$ cat config.mk
export PLATFORM = asap7
export DESIGN_NAME = fetch_queue
export DESIGN_NICKNAME = d
export VERILOG_FILES = /design/src/rtl/fetch_pkg.sv /design/src/rtl/fetch_fifo.sv /design/src/rtl/fetch_queue.sv
export SDC_FILE = /design/constraint.sdc
export NUM_CORES = 1
export LEC_CHECK = 0
export ABC_CLOCK_PERIOD_IN_PS = 830
export BUFFER_PORTS_ARGS = -buffer_cell BUFx4_ASAP7_75t_R
export CAP_MARGIN = 20
export CORE_MARGIN = 1.2
export CORE_UTILIZATION = 23
export CORNER = WC
export DETAILED_ROUTE_END_ITERATION = 8
export GPL_ROUTABILITY_DRIVEN = 1
export PLACE_DENSITY = 0.43
export SLEW_MARGIN = 10
export SYNTH_ARGS = -nofsm -noshare
export SYNTH_HDL_FRONTEND = slang
export SYNTH_SLANG_ARGS = --single-unit
$ cat constraint.sdc
# times in ps, capacitances in fF
create_clock -name clk -period 830 [get_ports clk]
set_clock_uncertainty 15 [all_clocks]
set_input_delay 166 -clock clk [delete_from_list [all_inputs] [get_ports clk]]
set_output_delay 166 -clock clk [all_outputs]
set_load 0.5 [all_outputs]
$ cat src/rtl/fetch_pkg.sv
// Shared types and helpers for the instruction-fetch queue.
package fetch_pkg;

  localparam logic [31:0] EXC_VECTOR = 32'h8000_0180;

  typedef struct packed {
    logic [31:0] pc;
    logic [31:0] inst;
  } fetch_entry_t;

  // Width able to hold every occupancy value 0..depth.
  function automatic int cnt_width(input int depth);
    return $clog2(depth + 1);
  endfunction

endpackage

$ cat src/rtl/fetch_fifo.sv
// Circular FIFO with a synchronous flush; holds both fetched instructions
// and the PCs of in-flight requests.
module fetch_fifo
  import fetch_pkg::*;
#(
  parameter int  DEPTH   = 4,
  parameter type entry_t = fetch_entry_t
) (
  input  logic                       clk,
  input  logic                       rst,
  input  logic                       flush,
  input  logic                       push,
  input  entry_t                     push_data,
  input  logic                       pop,
  output entry_t                     head,
  output logic                       valid,
  output logic [cnt_width(DEPTH)-1:0] count
);

  localparam int AW = (DEPTH > 1) ? $clog2(DEPTH) : 1;
  localparam int CW = cnt_width(DEPTH);

  entry_t        mem [DEPTH];
  logic [AW-1:0] wr_ptr, rd_ptr;
  logic          do_push, do_pop;

  // Explicit wrap so non-power-of-two depths work.
  function automatic logic [AW-1:0] next_ptr(input logic [AW-1:0] p);
    return (int'(p) == DEPTH - 1) ? '0 : p + AW'(1);
  endfunction

  assign do_pop  = pop && (count != '0);
  assign do_push = push && ((count != CW'(DEPTH)) || do_pop);
  assign valid   = (count != '0);
  assign head    = mem[rd_ptr];

  // NOTE: non-blocking assignments keep every flop sampling pre-edge values.
  always_ff @(posedge clk or posedge rst) begin
    if (rst) begin
      wr_ptr <= '0;
      rd_ptr <= '0;
      count  <= '0;
    end else if (flush) begin
      wr_ptr <= '0;
      rd_ptr <= '0;
      count  <= '0;
    end else begin
      if (do_push) wr_ptr <= next_ptr(wr_ptr);
      if (do_pop)  rd_ptr <= next_ptr(rd_ptr);
      count <= count + CW'(do_push) - CW'(do_pop);
    end
  end

  // NOTE: storage is not reset; count and pointers decide which entries are live.
  always_ff @(posedge clk) begin
    if (do_push && !flush) mem[wr_ptr] <= push_data;
  end

endmodule

$ cat src/rtl/fetch_queue.sv
// Decoupled instruction-fetch front end with branch/exception redirect.
// Optional performance counters are built when FETCH_PERF_EN is defined.
module fetch_queue
  import fetch_pkg::*;
#(
  parameter int          DEPTH     = 4,
  parameter int          MAX_OUTST = 2,
  parameter logic [31:0] RESET_PC  = 32'h0000_0000
) (
  input  logic        clk,
  input  logic        rst,
  input  logic        br,
  input  logic [31:0] pc_branch,
  input  logic        except,
  output logic        imem_req,
  output logic [31:0] imem_addr,
  input  logic        imem_rvalid,
  input  logic [31:0] imem_rdata,
  output logic        if_valid,
  output logic [31:0] if_pc,
  output logic [31:0] if_inst,
  input  logic        id_ready,
  output logic [31:0] fetch_cnt,
  output logic [31:0] flush_cnt
);

  localparam int CW = cnt_width(DEPTH);
  localparam int OW = cnt_width(MAX_OUTST);

  logic          redirect, issue, resp_live, pop;
  logic [31:0]   fetch_pc, tag_pc;
  logic [CW-1:0] q_count;
  logic [OW-1:0] tag_count, outst, drop;
  logic          q_valid, tag_valid;
  fetch_entry_t  q_head, q_in;

  assign redirect  = br | except;
  // Reserve a queue slot for every in-flight request so responses never overflow.
  assign issue     = !rst && !redirect && (int'(outst) < MAX_OUTST)
                     && (int'(q_count) + int'(outst) < DEPTH);
  assign resp_live = imem_rvalid && (drop == '0) && !redirect;
  assign pop       = q_valid && id_ready;
  assign q_in      = '{pc: tag_pc, inst: imem_rdata};

  assign imem_req  = issue;
  assign imem_addr = fetch_pc;
  assign if_valid  = q_valid;
  assign if_pc     = q_valid ? q_head.pc   : '0;
  assign if_inst   = q_valid ? q_head.inst : '0;

  fetch_fifo #(.DEPTH(DEPTH), .entry_t(fetch_entry_t)) u_inst_q (
    .clk       (clk),
    .rst       (rst),
    .flush     (redirect),
    .push      (resp_live),
    .push_data (q_in),
    .pop       (pop),
    .head      (q_head),
    .valid     (q_valid),
    .count     (q_count)
  );

  fetch_fifo #(.DEPTH(MAX_OUTST), .entry_t(logic [31:0])) u_tag_q (
    .clk       (clk),
    .rst       (rst),
    .flush     (redirect),
    .push      (issue),
    .push_data (fetch_pc),
    .pop       (resp_live),
    .head      (tag_pc),
    .valid     (tag_valid),
    .count     (tag_count)
  );

  always_ff @(posedge clk or posedge rst) begin
    if (rst) begin
      fetch_pc <= RESET_PC;
      outst    <= '0;
      drop     <= '0;
    end else begin
      outst <= outst + OW'(issue) - OW'(imem_rvalid);
      if (redirect) begin
        fetch_pc <= except ? EXC_VECTOR : pc_branch;
        // Everything still in flight is stale, except a response consumed now.
        drop     <= outst - OW'(imem_rvalid);
      end else begin
        if (issue) fetch_pc <= fetch_pc + 32'd4;
        if (imem_rvalid && (drop != '0)) drop <= drop - OW'(1);
      end
    end
  end

`ifdef FETCH_PERF_EN
  always_ff @(posedge clk or posedge rst) begin
    if (rst) begin
      fetch_cnt <= '0;
      flush_cnt <= '0;
    end else begin
      if (pop)      fetch_cnt <= fetch_cnt + 32'd1;
      if (redirect) flush_cnt <= flush_cnt + 32'd1;
    end
  end
`else
  assign fetch_cnt = '0;
  assign flush_cnt = '0;
`endif

  // Protocol and bookkeeping invariants.
  assert property (@(posedge clk) disable iff (rst) imem_rvalid |-> (outst != '0));
  assert property (@(posedge clk) disable iff (rst)
                   int'(outst) == int'(drop) + int'(tag_count));
  assert property (@(posedge clk) disable iff (rst)
                   (imem_rvalid && (drop == '0)) |-> tag_valid);

endmodule

$ cat asap7_excerpts/config.mk
# Excerpt of asap7/config.mk
# A value set with ?= is a default, which the design's own settings replace.
export DONT_USE_CELLS          = *x1p*_ASAP7* *xp*_ASAP7*
export DONT_USE_CELLS          += SDF* ICG*
export MIN_ROUTING_LAYER       ?= M2
export MIN_CLK_ROUTING_LAYER   ?= M4
export MAX_ROUTING_LAYER       ?= M7
$ cat asap7_excerpts/tech.lef
# Excerpt of asap7/lef/asap7_tech_1x_201209.lef
LAYER M1
  TYPE ROUTING ;
  DIRECTION VERTICAL ;
  PITCH 0.036 ;
  WIDTH 0.018 ;
END M1
LAYER M2
  TYPE ROUTING ;
  DIRECTION HORIZONTAL ;
  WIDTH 0.018 ;
  PITCH 0.045 0.036 ;
END M2
LAYER M3
  TYPE ROUTING ;
  DIRECTION VERTICAL ;
  PITCH 0.036 ;
  WIDTH 0.018 ;
END M3
LAYER M4
  TYPE ROUTING ;
  DIRECTION HORIZONTAL ;
  PITCH 0.048 ;
  WIDTH 0.024 ;
END M4
LAYER M5
  TYPE ROUTING ;
  DIRECTION VERTICAL ;
  PITCH 0.048 ;
  WIDTH 0.024 ;
END M5
LAYER M6
  TYPE ROUTING ;
  DIRECTION HORIZONTAL ;
  PITCH 0.064 ;
  WIDTH 0.032 ;
END M6
LAYER M7
  TYPE ROUTING ;
  DIRECTION VERTICAL ;
  PITCH 0.064 ;
  WIDTH 0.032 ;
  TYPE ROUTING ;
  DIRECTION VERTICAL ;
END M7
# Excerpt of asap7/lef/asap7sc7p5t_28_R_1x_220121a.lef
SITE asap7sc7p5t
  CLASS CORE ;
  SIZE 0.054 BY 0.270 ;
END asap7sc7p5t
$ cat asap7_excerpts/setRC.tcl
# Excerpt of asap7/setRC.tcl
# kohm/um and fF/um, for estimates until the routed wires are extracted.
set_layer_rc -layer M2 -resistance 4.62311E-02 -capacitance 1.84542E-01
set_layer_rc -layer M3 -resistance 3.63251E-02 -capacitance 1.53955E-01
set_layer_rc -layer M4 -resistance 2.03083E-02 -capacitance 1.89434E-01
set_layer_rc -layer M5 -resistance 1.93005E-02 -capacitance 1.71593E-01
set_layer_rc -layer M6 -resistance 1.18619E-02 -capacitance 1.76146E-01
set_layer_rc -layer M7 -resistance 1.25311E-02 -capacitance 1.47030E-01
set_wire_rc -signal -resistance 3.23151E-02 -capacitance 1.73323E-01
set_wire_rc -clock -resistance 5.13971E-02 -capacitance 1.44549E-01
$ cat asap7_excerpts/cells.lib
/* Parts of the Liberty data used for synthesis and timing (excerpt, values as in the source). It
   holds, for a selection of cell families, the type with the most instances after synthesis of the
   first run. Some cells of the worst setup path after synthesis of the first run are included. Some
   of that path's arcs have their delay table, with only the index points near the path's slews and
   loads. Of an arc's conditions, only those that set its delay on the path are kept. The other
   tables are samples, cut to their first index points. All files have the units and conditions of
   the first. Everything else is left out. */
/* asap7/lib/NLDM/asap7sc7p5t_AO_RVT_SS_nldm_211120.lib.gz */
library (asap7sc7p5t_AO_RVT_SS_nldm_211120) {
  delay_model : table_lookup;
  capacitive_load_unit (1,ff);
  leakage_power_unit : "1pW";
  time_unit : "1ps";
  voltage_unit : "1V";
  nom_temperature : 100;
  nom_voltage : 0.63;
  operating_conditions (PVT_0P63V_100C) {
    process : 1;
    temperature : 100;
    voltage : 0.63;
  }
  lu_table_template (delay_template_7x7_x1) {
    variable_1 : input_net_transition;
    variable_2 : total_output_net_capacitance;
  }
  cell (AO21x1_ASAP7_75t_R) {
    area : 0.08748;
    leakage_power () {
      value : 1595.57;
    }
    pin (Y) {
      direction : output;
      function : "(A1 * A2) + (B)";
      timing () {
        related_pin : "B";
        timing_sense : positive_unate;
        timing_type : combinational;
        when : "(!A1 * A2)";
        cell_fall (delay_template_7x7_x1) {
          index_1 ("20, 40, 80");
          index_2 ("0.72, 1.44");
          values ( \
            "34.9007, 39.5338", \
            "39.6074, 44.2429", \
            "46.4002, 51.3717" \
          );
        }
      }
    }
    pin (A1) {
      direction : input;
      capacitance : 0.514506;
    }
    pin (A2) {
      direction : input;
      capacitance : 0.528252;
    }
    pin (B) {
      direction : input;
      capacitance : 0.529141;
    }
  }
  cell (AO31x2_ASAP7_75t_R) {
    area : 0.23328;
    pin (Y) {
      direction : output;
      function : "(A1 * A2 * A3) + (B)";
      timing () {
        related_pin : "A1";
        timing_sense : positive_unate;
        timing_type : combinational;
        cell_rise (delay_template_7x7_x1) {
          index_1 ("80, 160, 320");
          index_2 ("2.88, 5.76");
          values ( \
            "54.8995, 65.1438", \
            "67.7092, 78.1284", \
            "86.5552, 97.0317" \
          );
        }
      }
    }
    pin (A1) {
      direction : input;
      capacitance : 1.02485;
    }
    pin (A2) {
      direction : input;
      capacitance : 0.952211;
    }
    pin (A3) {
      direction : input;
      capacitance : 0.942882;
    }
    pin (B) {
      direction : input;
      capacitance : 0.85922;
    }
  }
  cell (AOI22x1_ASAP7_75t_R) {
    area : 0.1458;
    pin (Y) {
      direction : output;
      function : "(!A1 * !B1) + (!A1 * !B2) + (!A2 * !B1) + (!A2 * !B2)";
      timing () {
        related_pin : "A2";
        timing_sense : negative_unate;
        timing_type : combinational;
        when : "(A1 * !B1 * B2)";
        cell_rise (delay_template_7x7_x1) {
          index_1 ("5, 10, 20");
          index_2 ("0.72, 1.44");
          values ( \
            "16.8887, 21.6333", \
            "18.1625, 22.9459", \
            "21.0395, 25.8535" \
          );
        }
      }
    }
    pin (A1) {
      direction : input;
      capacitance : 0.987656;
    }
    pin (A2) {
      direction : input;
      capacitance : 1.12209;
    }
    pin (B1) {
      direction : input;
      capacitance : 0.901128;
    }
    pin (B2) {
      direction : input;
      capacitance : 1.03835;
    }
  }
}
/* asap7/lib/NLDM/asap7sc7p5t_INVBUF_RVT_SS_nldm_220122.lib.gz */
library (asap7sc7p5t_INVBUF_RVT_SS_nldm_211120) {
  lu_table_template (delay_template_7x7_x1) {
    variable_1 : input_net_transition;
    variable_2 : total_output_net_capacitance;
  }
  cell (INVx1_ASAP7_75t_R) {
    area : 0.04374;
    leakage_power () {
      value : 707.158;
    }
    pin (Y) {
      direction : output;
      function : "!A";
      timing () {
        related_pin : "A";
        timing_sense : negative_unate;
        timing_type : combinational;
        cell_rise (delay_template_7x7_x1) {
          index_1 ("5, 10");
          index_2 ("23.04, 46.08");
          values ( \
            "152.711, 299.817", \
            "154.471, 301.598" \
          );
        }
      }
    }
    pin (A) {
      direction : input;
      capacitance : 0.578766;
    }
  }
}
/* asap7/lib/NLDM/asap7sc7p5t_OA_RVT_SS_nldm_211120.lib.gz */
library (asap7sc7p5t_OA_RVT_SS_nldm_211120) {
  cell (OA21x2_ASAP7_75t_R) {
    area : 0.10206;
    leakage_power () {
      value : 2495.68;
    }
    pin (Y) {
      direction : output;
      function : "(A1 * B) + (A2 * B)";
    }
    pin (A1) {
      direction : input;
      capacitance : 0.513005;
    }
    pin (A2) {
      direction : input;
      capacitance : 0.542924;
    }
    pin (B) {
      direction : input;
      capacitance : 0.531608;
    }
  }
}
/* asap7/lib/NLDM/asap7sc7p5t_SEQ_RVT_SS_nldm_220123.lib */
library (asap7sc7p5t_SEQ_RVT_SS_nldm_220123) {
  power_lut_template (passive_power_template_7x1) {
    variable_1 : input_transition_time;
  }
  cell (DFFHQNx1_ASAP7_75t_R) {
    area : 0.2916;
    leakage_power () {
      value : 3148.24;
    }
    pin (QN) {
      direction : output;
      function : "IQN";
    }
    pin (CLK) {
      direction : input;
      capacitance : 0.446638;
      internal_power () {
        when : "(!D * !QN)";
        fall_power (passive_power_template_7x1) {
          index_1 ("5, 10");
          values ( \
            "0.451302, 0.449199" \
          );
        }
      }
    }
    pin (D) {
      direction : input;
      capacitance : 0.524726;
    }
    ff (IQN,IQNN) {
      clocked_on : "CLK";
      next_state : "!D";
    }
  }
}
/* asap7/lib/NLDM/asap7sc7p5t_SIMPLE_RVT_SS_nldm_211120.lib.gz */
library (asap7sc7p5t_SIMPLE_RVT_SS_nldm_211120) {
  lu_table_template (delay_template_7x7_x1) {
    variable_1 : input_net_transition;
    variable_2 : total_output_net_capacitance;
  }
  power_lut_template (power_template_7x7_x1) {
    variable_1 : input_transition_time;
    variable_2 : total_output_net_capacitance;
  }
  cell (NAND2x1_ASAP7_75t_R) {
    area : 0.08748;
    leakage_power () {
      value : 1019.9;
    }
    pin (Y) {
      direction : output;
      function : "(!A) + (!B)";
      timing () {
        related_pin : "B";
        timing_sense : negative_unate;
        timing_type : combinational;
        cell_fall (delay_template_7x7_x1) {
          index_1 ("40, 80");
          index_2 ("2.88, 5.76");
          values ( \
            "30.5918, 43.5317", \
            "40.4363, 56.6554" \
          );
        }
      }
      internal_power () {
        related_pin : "B";
        rise_power (power_template_7x7_x1) {
          index_1 ("5, 10");
          index_2 ("0.72, 1.44");
          values ( \
            "0.154834, 0.159677", \
            "0.148475, 0.154539" \
          );
        }
      }
    }
    pin (A) {
      direction : input;
      capacitance : 0.924899;
    }
    pin (B) {
      direction : input;
      capacitance : 0.924444;
    }
  }
}
Use of the excerpt's cells after synthesis of the first run

Instances and area:

| cell             | number | area of all instances (µm²) |
|---|---|---|
| DFFHQNx1         | 320    | 93.312 |
| NAND2x1          | 285    | 24.932 |
| AO21x1           | 220    | 19.246 |
| OA21x2           | 207    | 21.126 |
| INVx1            | 207    | 9.054 |
| AOI22x1          | 12     | 1.750 |
| AO31x2           | 1      | 0.233 |
| other types (38) | 819    | 92.729 |
| total            | 2071   | 262.382 |

Cell delays on the worst setup path before layout of the first run

OpenSTA, ideal clock, no wires.

Path type: input port to flip-flop
Arrival at the input port: 166.0 ps

Arc by arc:

| cell    | arc   | transitions | input transition (ps) | load capacitance (fF) | cell delay (ps) | output arrival (ps) |
|---|---|---|---|---|---|---|
| INVx1   | A->Y  | fall->rise  | 0.0                   | 34.65                 | 225.1           | 391.1 |
| AO31x2  | A1->Y | rise->rise  | 492.3                 | 4.89                  | 114.2           | 505.3 |
| NAND2x1 | B->Y  | rise->fall  | 49.9                  | 3.69                  | 36.9            | 542.2 |
| AO21x1  | B->Y  | fall->fall  | 45.6                  | 1.12                  | 43.2            | 585.3 |
| AOI22x1 | A2->Y | fall->rise  | 19.7                  | 0.53                  | 19.7            | 605.0 |

Arrival: 605.0 ps
Data required time: 773.6 ps
Slack: 168.6 ps

==> impl_metrics.sql, run 1 <==
INSERT INTO impl_metrics (metric_group, metric, value, unit) VALUES
('drt', 'highest_layer', 'M5', ''),
('drt', 'vias_per_cell', '6.754', ''),
('timing', 'grt_setup_unrepaired', 'false', ''),
('global_routing', 'maximum_number_of_pins_on_one_net_before_global_route_repair', '80', ''),
('floorplanning', 'die_width', '36.18', 'µm'),
('worst_setup_path', 'crit_fanout', '29', ''),
('drt', 'antenna_nets_post_route', '0', ''),
('global_routing', 'number_of_global_route_vias_before_repair', '15390', ''),
('clocking', 'post_cts_setup_buffer_count', '0', ''),
('timing', 'layout_min_cycle_time', '779.2', 'ps'),
('global_routing', 'globalRouteTotalUtil', '5.376', '%'),
('timing', 'report.final.hold_viol_count', '0', ''),
('cells_and_area', 'mostFrequentLayoutCell', 'DFFHQNx1_ASAP7_75t_R', ''),
('floorplanning', 'die-height', '36.18', 'µm'),
('yosys', 'syn-cell-area', '262.4', 'µm²'),
('worst_setup_path', 'worst_setup_path_end_kind', 'output pin', ''),
('timing', 'final.period_utilization', '93.88', '%'),
('cells_and_area', 'post_route_cells_drive_above_1_share', '30.55', '%'),
('floorplanning', 'initial_utilization', '23.26', '%'),
('drt', 'detail_route.wirelength', '6.047', 'mm'),
('worst_setup_path', 'worst_path_dominant_cell_family', 'buffers and inverters', ''),
('floorplanning', 'io_pins', '232', ''),
('cells_and_area', 'mostFrequentLayoutCells', 'DFFHQNx1_ASAP7_75t_R (320), NAND2x1_ASAP7_75t_R (285), AO21x1_ASAP7_75t_R (220), OA21x2_ASAP7_75t_R (207), INVx1_ASAP7_75t_R (206)', ''),
('worst_setup_path', 'cp_slowest_cell', 'BUFx2_ASAP7_75t_R', ''),
('cells_and_area', 'number_of_diodes', '0', ''),
('worst_hold_path', 'hold_path_class', 'in2reg', ''),
('cells_and_area', 'synthesis_to_layout_area_growth', '10.69', '%'),
('yosys', 'share_of_async_settable_or_async_resettable_flops_after_synthesis', '12.81', '%'),
('floorplanning', 'design.die.area', '1309', 'µm²'),
('worst_setup_path', 'crit_required', '649', 'ps'),
('yosys', 'ys_seq_area_share', '42.35', '%'),
('run_status', 'status', 'finished, final reports clean', ''),
('timing', 'drv_slew', '0', ''),
('clocking', 'htree_levels', '1', ''),
('timing', 'fmax', '1283', 'MHz'),
('yosys', 'synthesis.instances', '2071', ''),
('global_routing', 'grt_remaining_overflow', '0', ''),
('drt', 'vias', '16980', ''),
('drt', 'drt_drc_violations_left', '0', ''),
('worst_setup_path', 'cp_num_buf_inv', '3', ''),
('timing', 'tightestPinTransition', '255.3', 'ps'),
('worst_setup_path', 'cp_startpoint_kind', 'flip-flop', ''),
('clocking', 'post_cts_hold_fix_bufs', '0', ''),
('timing', 'setup_violations', '0', ''),
('clocking', 'clock_tree.root_cell', 'BUFx8_ASAP7_75t_R', ''),
('worst_setup_path', 'crit_type', 'reg2out', ''),
('pwr', 'power-per-cell-area', '4678', 'nW/µm²'),
('clocking', 'clk-insertion-delay-late', '140', 'ps'),
('worst_setup_path', 'timing.critical_path.slowest_cell_delay', '114', 'ps'),
('timing', 'post-route-worst-setup-slack', '50.76', 'ps'),
('timing', 'timing.setup.tns', '0', 'ps'),
('clocking', 'cts_tree', 'built', ''),
('drt', 'number_of_drc_markers_in_iteration_0', '326', ''),
('timing', 'slew_headroom', '20.22', '%'),
('flow_run', 'drv_cap', '0', ''),
('yosys', 'synth.distinct_cells', '45', ''),
('worst_setup_path', 'worst_ep_arrival_time', '598', 'ps'),
('worst_setup_path', 'crit_chain', 'BUFx6f, BUFx2, NAND2x1, OA211x2, OA21x2, BUFx4', ''),
('clocking', 'max-clock-path-buffers', '3', ''),
('placement', 'detailedPlace.worstSlack', '149.6', 'ps'),
('clocking', 'tritoncts.num_buffers', '25', ''),
('drt', 'routed_wire_length_per_instance', '2.405', 'µm'),
('placement', 'dpl.hpwl', '4.050', 'mm'),
('clocking', 'clkSlewWorstSetupHoldPaths', '24', 'ps'),
('timing', 'whs', '42.04', 'ps'),
('drt', 'dr_wl_m3', '2.654', 'mm'),
('cells_and_area', 'nets', '2256', ''),
('yosys', 'dominantRegCellSynth', 'DFFHQNx1_ASAP7_75t_R', ''),
('yosys', 'synth_area_per_cell', '0.1267', 'µm²'),
('clocking', 'cts_resized', '0', ''),
('pwr', 'ir_drop', '1.679', 'mV');
-- layout make-up --
| cell class | instances | area [µm²] |
|---|---|---|
| fill | 4940 | 837.7 |
| clock inverter | 8 | 1.123 |
| timing repair buffer | 201 | 20.41 |
| sequential | 367 | 111.1 |
| multi-input combinational | 1270 | 123.7 |
| tie | 111 | 4.855 |
| tap | 311 | 9.069 |
| inverter | 209 | 9.229 |
| clock buffer | 37 | 10.94 |
-- Yosys cell counts, types with 2 or more instances --
| library cell | number | area (µm²) |
|---|---|---|
| OR4x2_ASAP7_75t_R | 3 | 0.3499 |
| OAI21x1_ASAP7_75t_R | 8 | 0.9331 |
| INVx1_ASAP7_75t_R | 207 | 9.054 |
| XOR2x2_ASAP7_75t_R | 4 | 0.6415 |
| XNOR2x1_ASAP7_75t_R | 4 | 0.6998 |
| AO21x1_ASAP7_75t_R | 220 | 19.25 |
| AND2x2_ASAP7_75t_R | 46 | 4.024 |
| BUFx4f_ASAP7_75t_R | 9 | 1.050 |
| BUFx2_ASAP7_75t_R | 173 | 12.61 |
| DFFASRHQNx1_ASAP7_75t_R | 47 | 17.82 |
| AND3x1_ASAP7_75t_R | 19 | 1.662 |
| OR5x1_ASAP7_75t_R | 7 | 0.8165 |
| OA211x2_ASAP7_75t_R | 138 | 16.10 |
| BUFx3_ASAP7_75t_R | 23 | 2.012 |
| AO222x2_ASAP7_75t_R | 2 | 0.3499 |
| AO32x1_ASAP7_75t_R | 4 | 0.4666 |
| OR3x1_ASAP7_75t_R | 25 | 2.187 |
| NAND2x1_ASAP7_75t_R | 285 | 24.93 |
| OR2x2_ASAP7_75t_R | 12 | 1.050 |
| NOR2x1_ASAP7_75t_R | 195 | 17.06 |
| OR4x1_ASAP7_75t_R | 15 | 1.531 |
| BUFx6f_ASAP7_75t_R | 16 | 2.333 |
| OA21x2_ASAP7_75t_R | 207 | 21.13 |
| AO221x1_ASAP7_75t_R | 3 | 0.4374 |
| AOI21x1_ASAP7_75t_R | 37 | 4.316 |
| AOI22x1_ASAP7_75t_R | 12 | 1.750 |
| NAND3x1_ASAP7_75t_R | 3 | 0.4811 |
| NOR3x1_ASAP7_75t_R | 5 | 0.8019 |
| DFFHQNx1_ASAP7_75t_R | 320 | 93.31 |
| XNOR2x2_ASAP7_75t_R | 7 | 1.123 |
-- path summary, 6_finish.rpt --
check	startpoint	endpoint	slack, ps	cells after the start
max in group asynchronous	rst	imem_addr[10]	542	3
worst min register to register	u_tag_q.mem[0][23]	u_tag_q.mem[0][23]	64	1
worst min-delay path	imem_rvalid	drop[0]	42	2
worst max-delay path	u_inst_q.rd_ptr[0]	if_pc[22]	51	6
worst max register to register	drop[0]	u_inst_q.mem[3][22]	240	6
min in group asynchronous	rst	u_tag_q.wr_ptr	66	2
-- worst register-to-register path, stage by stage, from the launching register on --
cell and delay [ps]:
DFFASRHQNx1_ASAP7_75t_R 111, AND3x1_ASAP7_75t_R 69, OA211x2_ASAP7_75t_R 82, AND3x1_ASAP7_75t_R 67
BUFx3_ASAP7_75t_R 117, NOR2x1_ASAP7_75t_R 78, AO21x1_ASAP7_75t_R 41
-- where the power goes --
part | internal (µW) | switching (µW) | total (µW)
Sequential | 566 | 74.4 | 642
Clock | 225 | 158 | 384
Combinational | 198 | 133 | 333
Total | 989 | 366 | 1360
-- registers in the layout, summed over array words and instances, names as in the netlist --
name,flops
u_tag_q.count,2
u_inst_q.mem,256
u_inst_q.wr_ptr,2
outst,2
imem_addr,32
drop,2
u_tag_q.rd_ptr,1
u_tag_q.mem,64
u_inst_q.rd_ptr,2
u_inst_q.count,3
u_tag_q.wr_ptr,1
-- cells by family after synthesis --
kind of cell    share of synthesized area, %
buf+inv                                10.47
xor+xnor                              0.9391
other cells                          0.03334
flops                                  42.35
fa+ha+maj                            0.07780
simple gates                           21.13
compound gates                         24.99
-- routing by layer --
metal	track usage (%)	up-vias
M1	-	6829
M2	13.62	9268
M3	10.07	695
M4	1.374	188
M5	1.185	0
M6	0	0
M7	0	-
-- through the flow --
stage / power (µW) / cell area, µm² / util [%] / instances
2_1_floorplan: 937.1 / 267.1 / - / 2180
3_3_place_gp: 987.0 / 278.4 / 24.68 / 2469
3_5_place_dp: 990.4 / 278.4 / 24.68 / 2469
4_1_cts: 1372 / 290.4 / 25.74 / 2514
5_1_grt: 1409 / 290.4 / 25.74 / 2514
6_report: 1359 / 290.4 / 25.74 / 2514
Note: power is estimated with default switching activity, not from simulation.
==> run 2, diff against run 1 <==
Settings changed: ABC_CLOCK_PERIOD_IN_PS 830 to 960.
Clock period 830 ps to 960 ps, I/O delays scaled along.
==> run 2 against run 1 <==
  * Setup slack gained 66 ps
  * Routed wire length rose by 0.12%
  * Hold slack better by 22 ps
  * Critical path depth down 1
  * Global-route usage about the same
  * Register-to-register slack better by 110 ps
  * Final cell count increased by 0.20%
  * Critical endpoint is now if_pc[10]
  * Cell area about the same
==> impl_metrics.sql, run 2 (synthesis results as in run 1) <==
INSERT INTO impl_metrics (metric_group, metric, value, unit) VALUES
('run_status', 'status', 'finished, final reports clean', ''),
('floorplanning', 'initial_utilization', '23.26', '%'),
('pwr', 'power-per-cell-area', '3980', 'nW/µm²'),
('clocking', 'max-clock-path-buffers', '3', ''),
('cells_and_area', 'post_route_cells_drive_above_1_share', '30.75', '%'),
('drt', 'm4_wire_length', '400', 'µm'),
('drt', 'drt_drc_violations_left', '0', ''),
('clocking', 'htree_levels', '1', ''),
('timing', 'report.final.hold_viol_count', '0', ''),
('timing', 'slew_headroom', '10.59', '%'),
('cells_and_area', 'fillers', '4944', ''),
('clocking', 'cts_resized', '0', ''),
('worst_setup_path', 'cp_startpoint_kind', 'flip-flop', ''),
('drt', 'vias', '17184', ''),
('cells_and_area', 'area_of_the_multi_input_gates', '123.7', 'µm²'),
('global_routing', 'grt_pass1_wl', '9.113', 'mm'),
('floorplanning', 'row_count', '124', ''),
('timing', 'layout_min_cycle_time', '843.3', 'ps'),
('pwr', 'power.static_leakage', '3.743', 'µW'),
('placement', 'number_of_buffers_added_on_ports', '167', ''),
('cells_and_area', 'largest_register_ffs', '256', ''),
('worst_setup_path', 'crit_fanout', '91', ''),
('worst_setup_path', 'crit_required', '753', 'ps'),
('drt', 'routed_wire_length_per_instance', '2.403', 'µm'),
('worst_setup_path', 'worst_ep_arrival_time', '636', 'ps'),
('timing', 'tightestPinTransition', '286.1', 'ps'),
('global_routing', 'globalRouteTotalUtil', '5.421', '%'),
('timing', 'grt_setup_unrepaired', 'false', ''),
('worst_setup_path', 'worst_setup_path_end_kind', 'output pin', ''),
('global_routing', 'maximum_number_of_pins_on_one_net_before_global_route_repair', '92', ''),
('drt', 'route.layer.m2.wl', '2.741', 'mm'),
('cells_and_area', 'mostFrequentLayoutCell', 'DFFHQNx1_ASAP7_75t_R', ''),
('cells_and_area', 'area.sequential', '111.1', 'µm²'),
('cells_and_area', 'nets', '2262', ''),
('timing', 'drv_slew', '0', ''),
('drt', 'number_of_drc_markers_in_iteration_0', '294', ''),
('placement', 'dpl.hpwl', '4.076', 'mm'),
('pwr', 'fin_total_pwr', '1156', 'µW'),
('cells_and_area', 'synthesis_to_layout_area_growth', '10.67', '%'),
('floorplanning', 'coreArea', '1128', 'µm²'),
('floorplanning', 'design.die.area', '1309', 'µm²'),
('drt', 'vias_per_cell', '6.822', ''),
('floorplanning', 'die-height', '36.18', 'µm'),
('timing', 'fmax', '1186', 'MHz'),
('clocking', 'post_cts_hold_fix_bufs', '0', ''),
('timing', 'final.period_utilization', '87.85', '%'),
('drt', 'antenna_nets_post_route', '0', ''),
('timing', 'setup_violations', '0', ''),
('flow_run', 'drv_cap', '0', ''),
('clocking', 'tritoncts.num_buffers', '25', ''),
('clocking', 'clock_tree.root_cell', 'BUFx8_ASAP7_75t_R', ''),
('clocking', 'post_cts_setup_buffer_count', '0', ''),
('cells_and_area', 'mostFrequentLayoutCells', 'DFFHQNx1_ASAP7_75t_R (320), NAND2x1_ASAP7_75t_R (285), AO21x1_ASAP7_75t_R (220), OA21x2_ASAP7_75t_R (207), INVx1_ASAP7_75t_R (205)', ''),
('global_routing', 'grt_remaining_overflow', '0', ''),
('cells_and_area', 'largest_register', 'u_inst_q.mem', ''),
('pwr', 'ir_drop', '1.233', 'mV'),
('clocking', 'clk-insertion-delay-late', '140', 'ps'),
('global_routing', 'number_of_global_route_vias_before_repair', '15809', ''),
('drt', 'drt_first_pass_iters', '4', ''),
('clocking', 'clkSlewWorstSetupHoldPaths', '24', 'ps'),
('cells_and_area', 'number_of_diodes', '0', ''),
('timing', 'timing.setup.tns', '0', 'ps'),
('clocking', 'clock-sinks', '367', ''),
('floorplanning', 'io_pins', '232', ''),
('worst_setup_path', 'crit_type', 'reg2out', ''),
('drt', 'detail_route.wirelength', '6.054', 'mm'),
('drt', 'dr_wl_m3', '2.741', 'mm'),
('clocking', 'cts_tree', 'built', ''),
('floorplanning', 'die_width', '36.18', 'µm'),
('placement', 'gp_routability_congestion', '0.5265', ''),
('worst_hold_path', 'hold_path_class', 'reg2reg', '');
## run 2: changes by cell type in the layout (fill, tap and decap cells not counted), moves of 2 or more
cell | previous run | this run
BUFx3_ASAP7_75t_R | 8 | 4
BUFx2_ASAP7_75t_R | 15 | 22
BUFx10_ASAP7_75t_R | 5 | 1
BUFx4f_ASAP7_75t_R | 0 | 2
BUFx5_ASAP7_75t_R | 6 | 9
BUFx16f_ASAP7_75t_R | 22 | 24
## run 2: cell type report
class / instances / share of cell area (%)
Tie cell: 111 / 1.672
Sequential cell: 367 / 38.27
Tap cell: 311 / 3.123
Clock buffer: 36 / 3.464
Multi-Input combinational cell: 1270 / 42.59
Inverter: 209 / 3.178
Timing Repair Buffer: 207 / 7.376
Clock inverter: 8 / 0.3264
## run 2: critical path, stage by stage (launching register included)
cell                     delay [ps]
DFFASRHQNx1_ASAP7_75t_R         153
BUFx6f_ASAP7_75t_R              102
NAND2x1_ASAP7_75t_R              29
OA211x2_ASAP7_75t_R              65
OA21x2_ASAP7_75t_R               39
BUFx4_ASAP7_75t_R                39
## run 2: through the flow
step	area, µm²	util (%)	worst slack [ps]	instances	hold slack (ps)
after detailed placement	278.7	24.71	208.0	2473	64.57
after global placement	278.7	24.71	214.1	2473	64.20
after floorplan	267.1	-	272.6	2180	61.69
after global routing	290.4	25.74	85.98	2519	54.46
final	290.4	25.74	116.7	2519	63.86
after CTS	289.7	25.68	122.8	2517	56.55
## run 2: layer usage
metal | vias up | part of all wire, % | GRT usage, %
M1 | 6840 | - | -
M2 | 9481 | 45 | 13.52
M3 | 690 | 45 | 10.48
M4 | 173 | 6.6 | 1.461
M5 | 0 | 2.8 | 0.9213
M6 | 0 | 0 | 0
M7 | - | 0 | 0
## run 2: worst paths after layout
check | from | to | slack, ps | cells past startpoint
worst max-delay path | u_inst_q.rd_ptr[0] | if_pc[10] | 117 | 5
worst min-delay path | u_tag_q.mem[0][14] | u_tag_q.mem[0][14] | 64 | 1
worst max register to register | drop[0] | u_inst_q.mem[3][39] | 348 | 6
worst min register to register | u_tag_q.mem[0][14] | u_tag_q.mem[0][14] | 64 | 1
max in group asynchronous | rst | imem_addr[20] | 655 | 3
min in group asynchronous | rst | imem_addr[1] | 84 | 2
## run 2: report_power, final
part / internal (µW) / switching (µW) / leakage (µW)
clock network: 177 / 134 / 0.229
logic: 172 / 116 / 2.39
registers: 489 / 63.7 / 1.13
total: 839 / 314 / 3.74
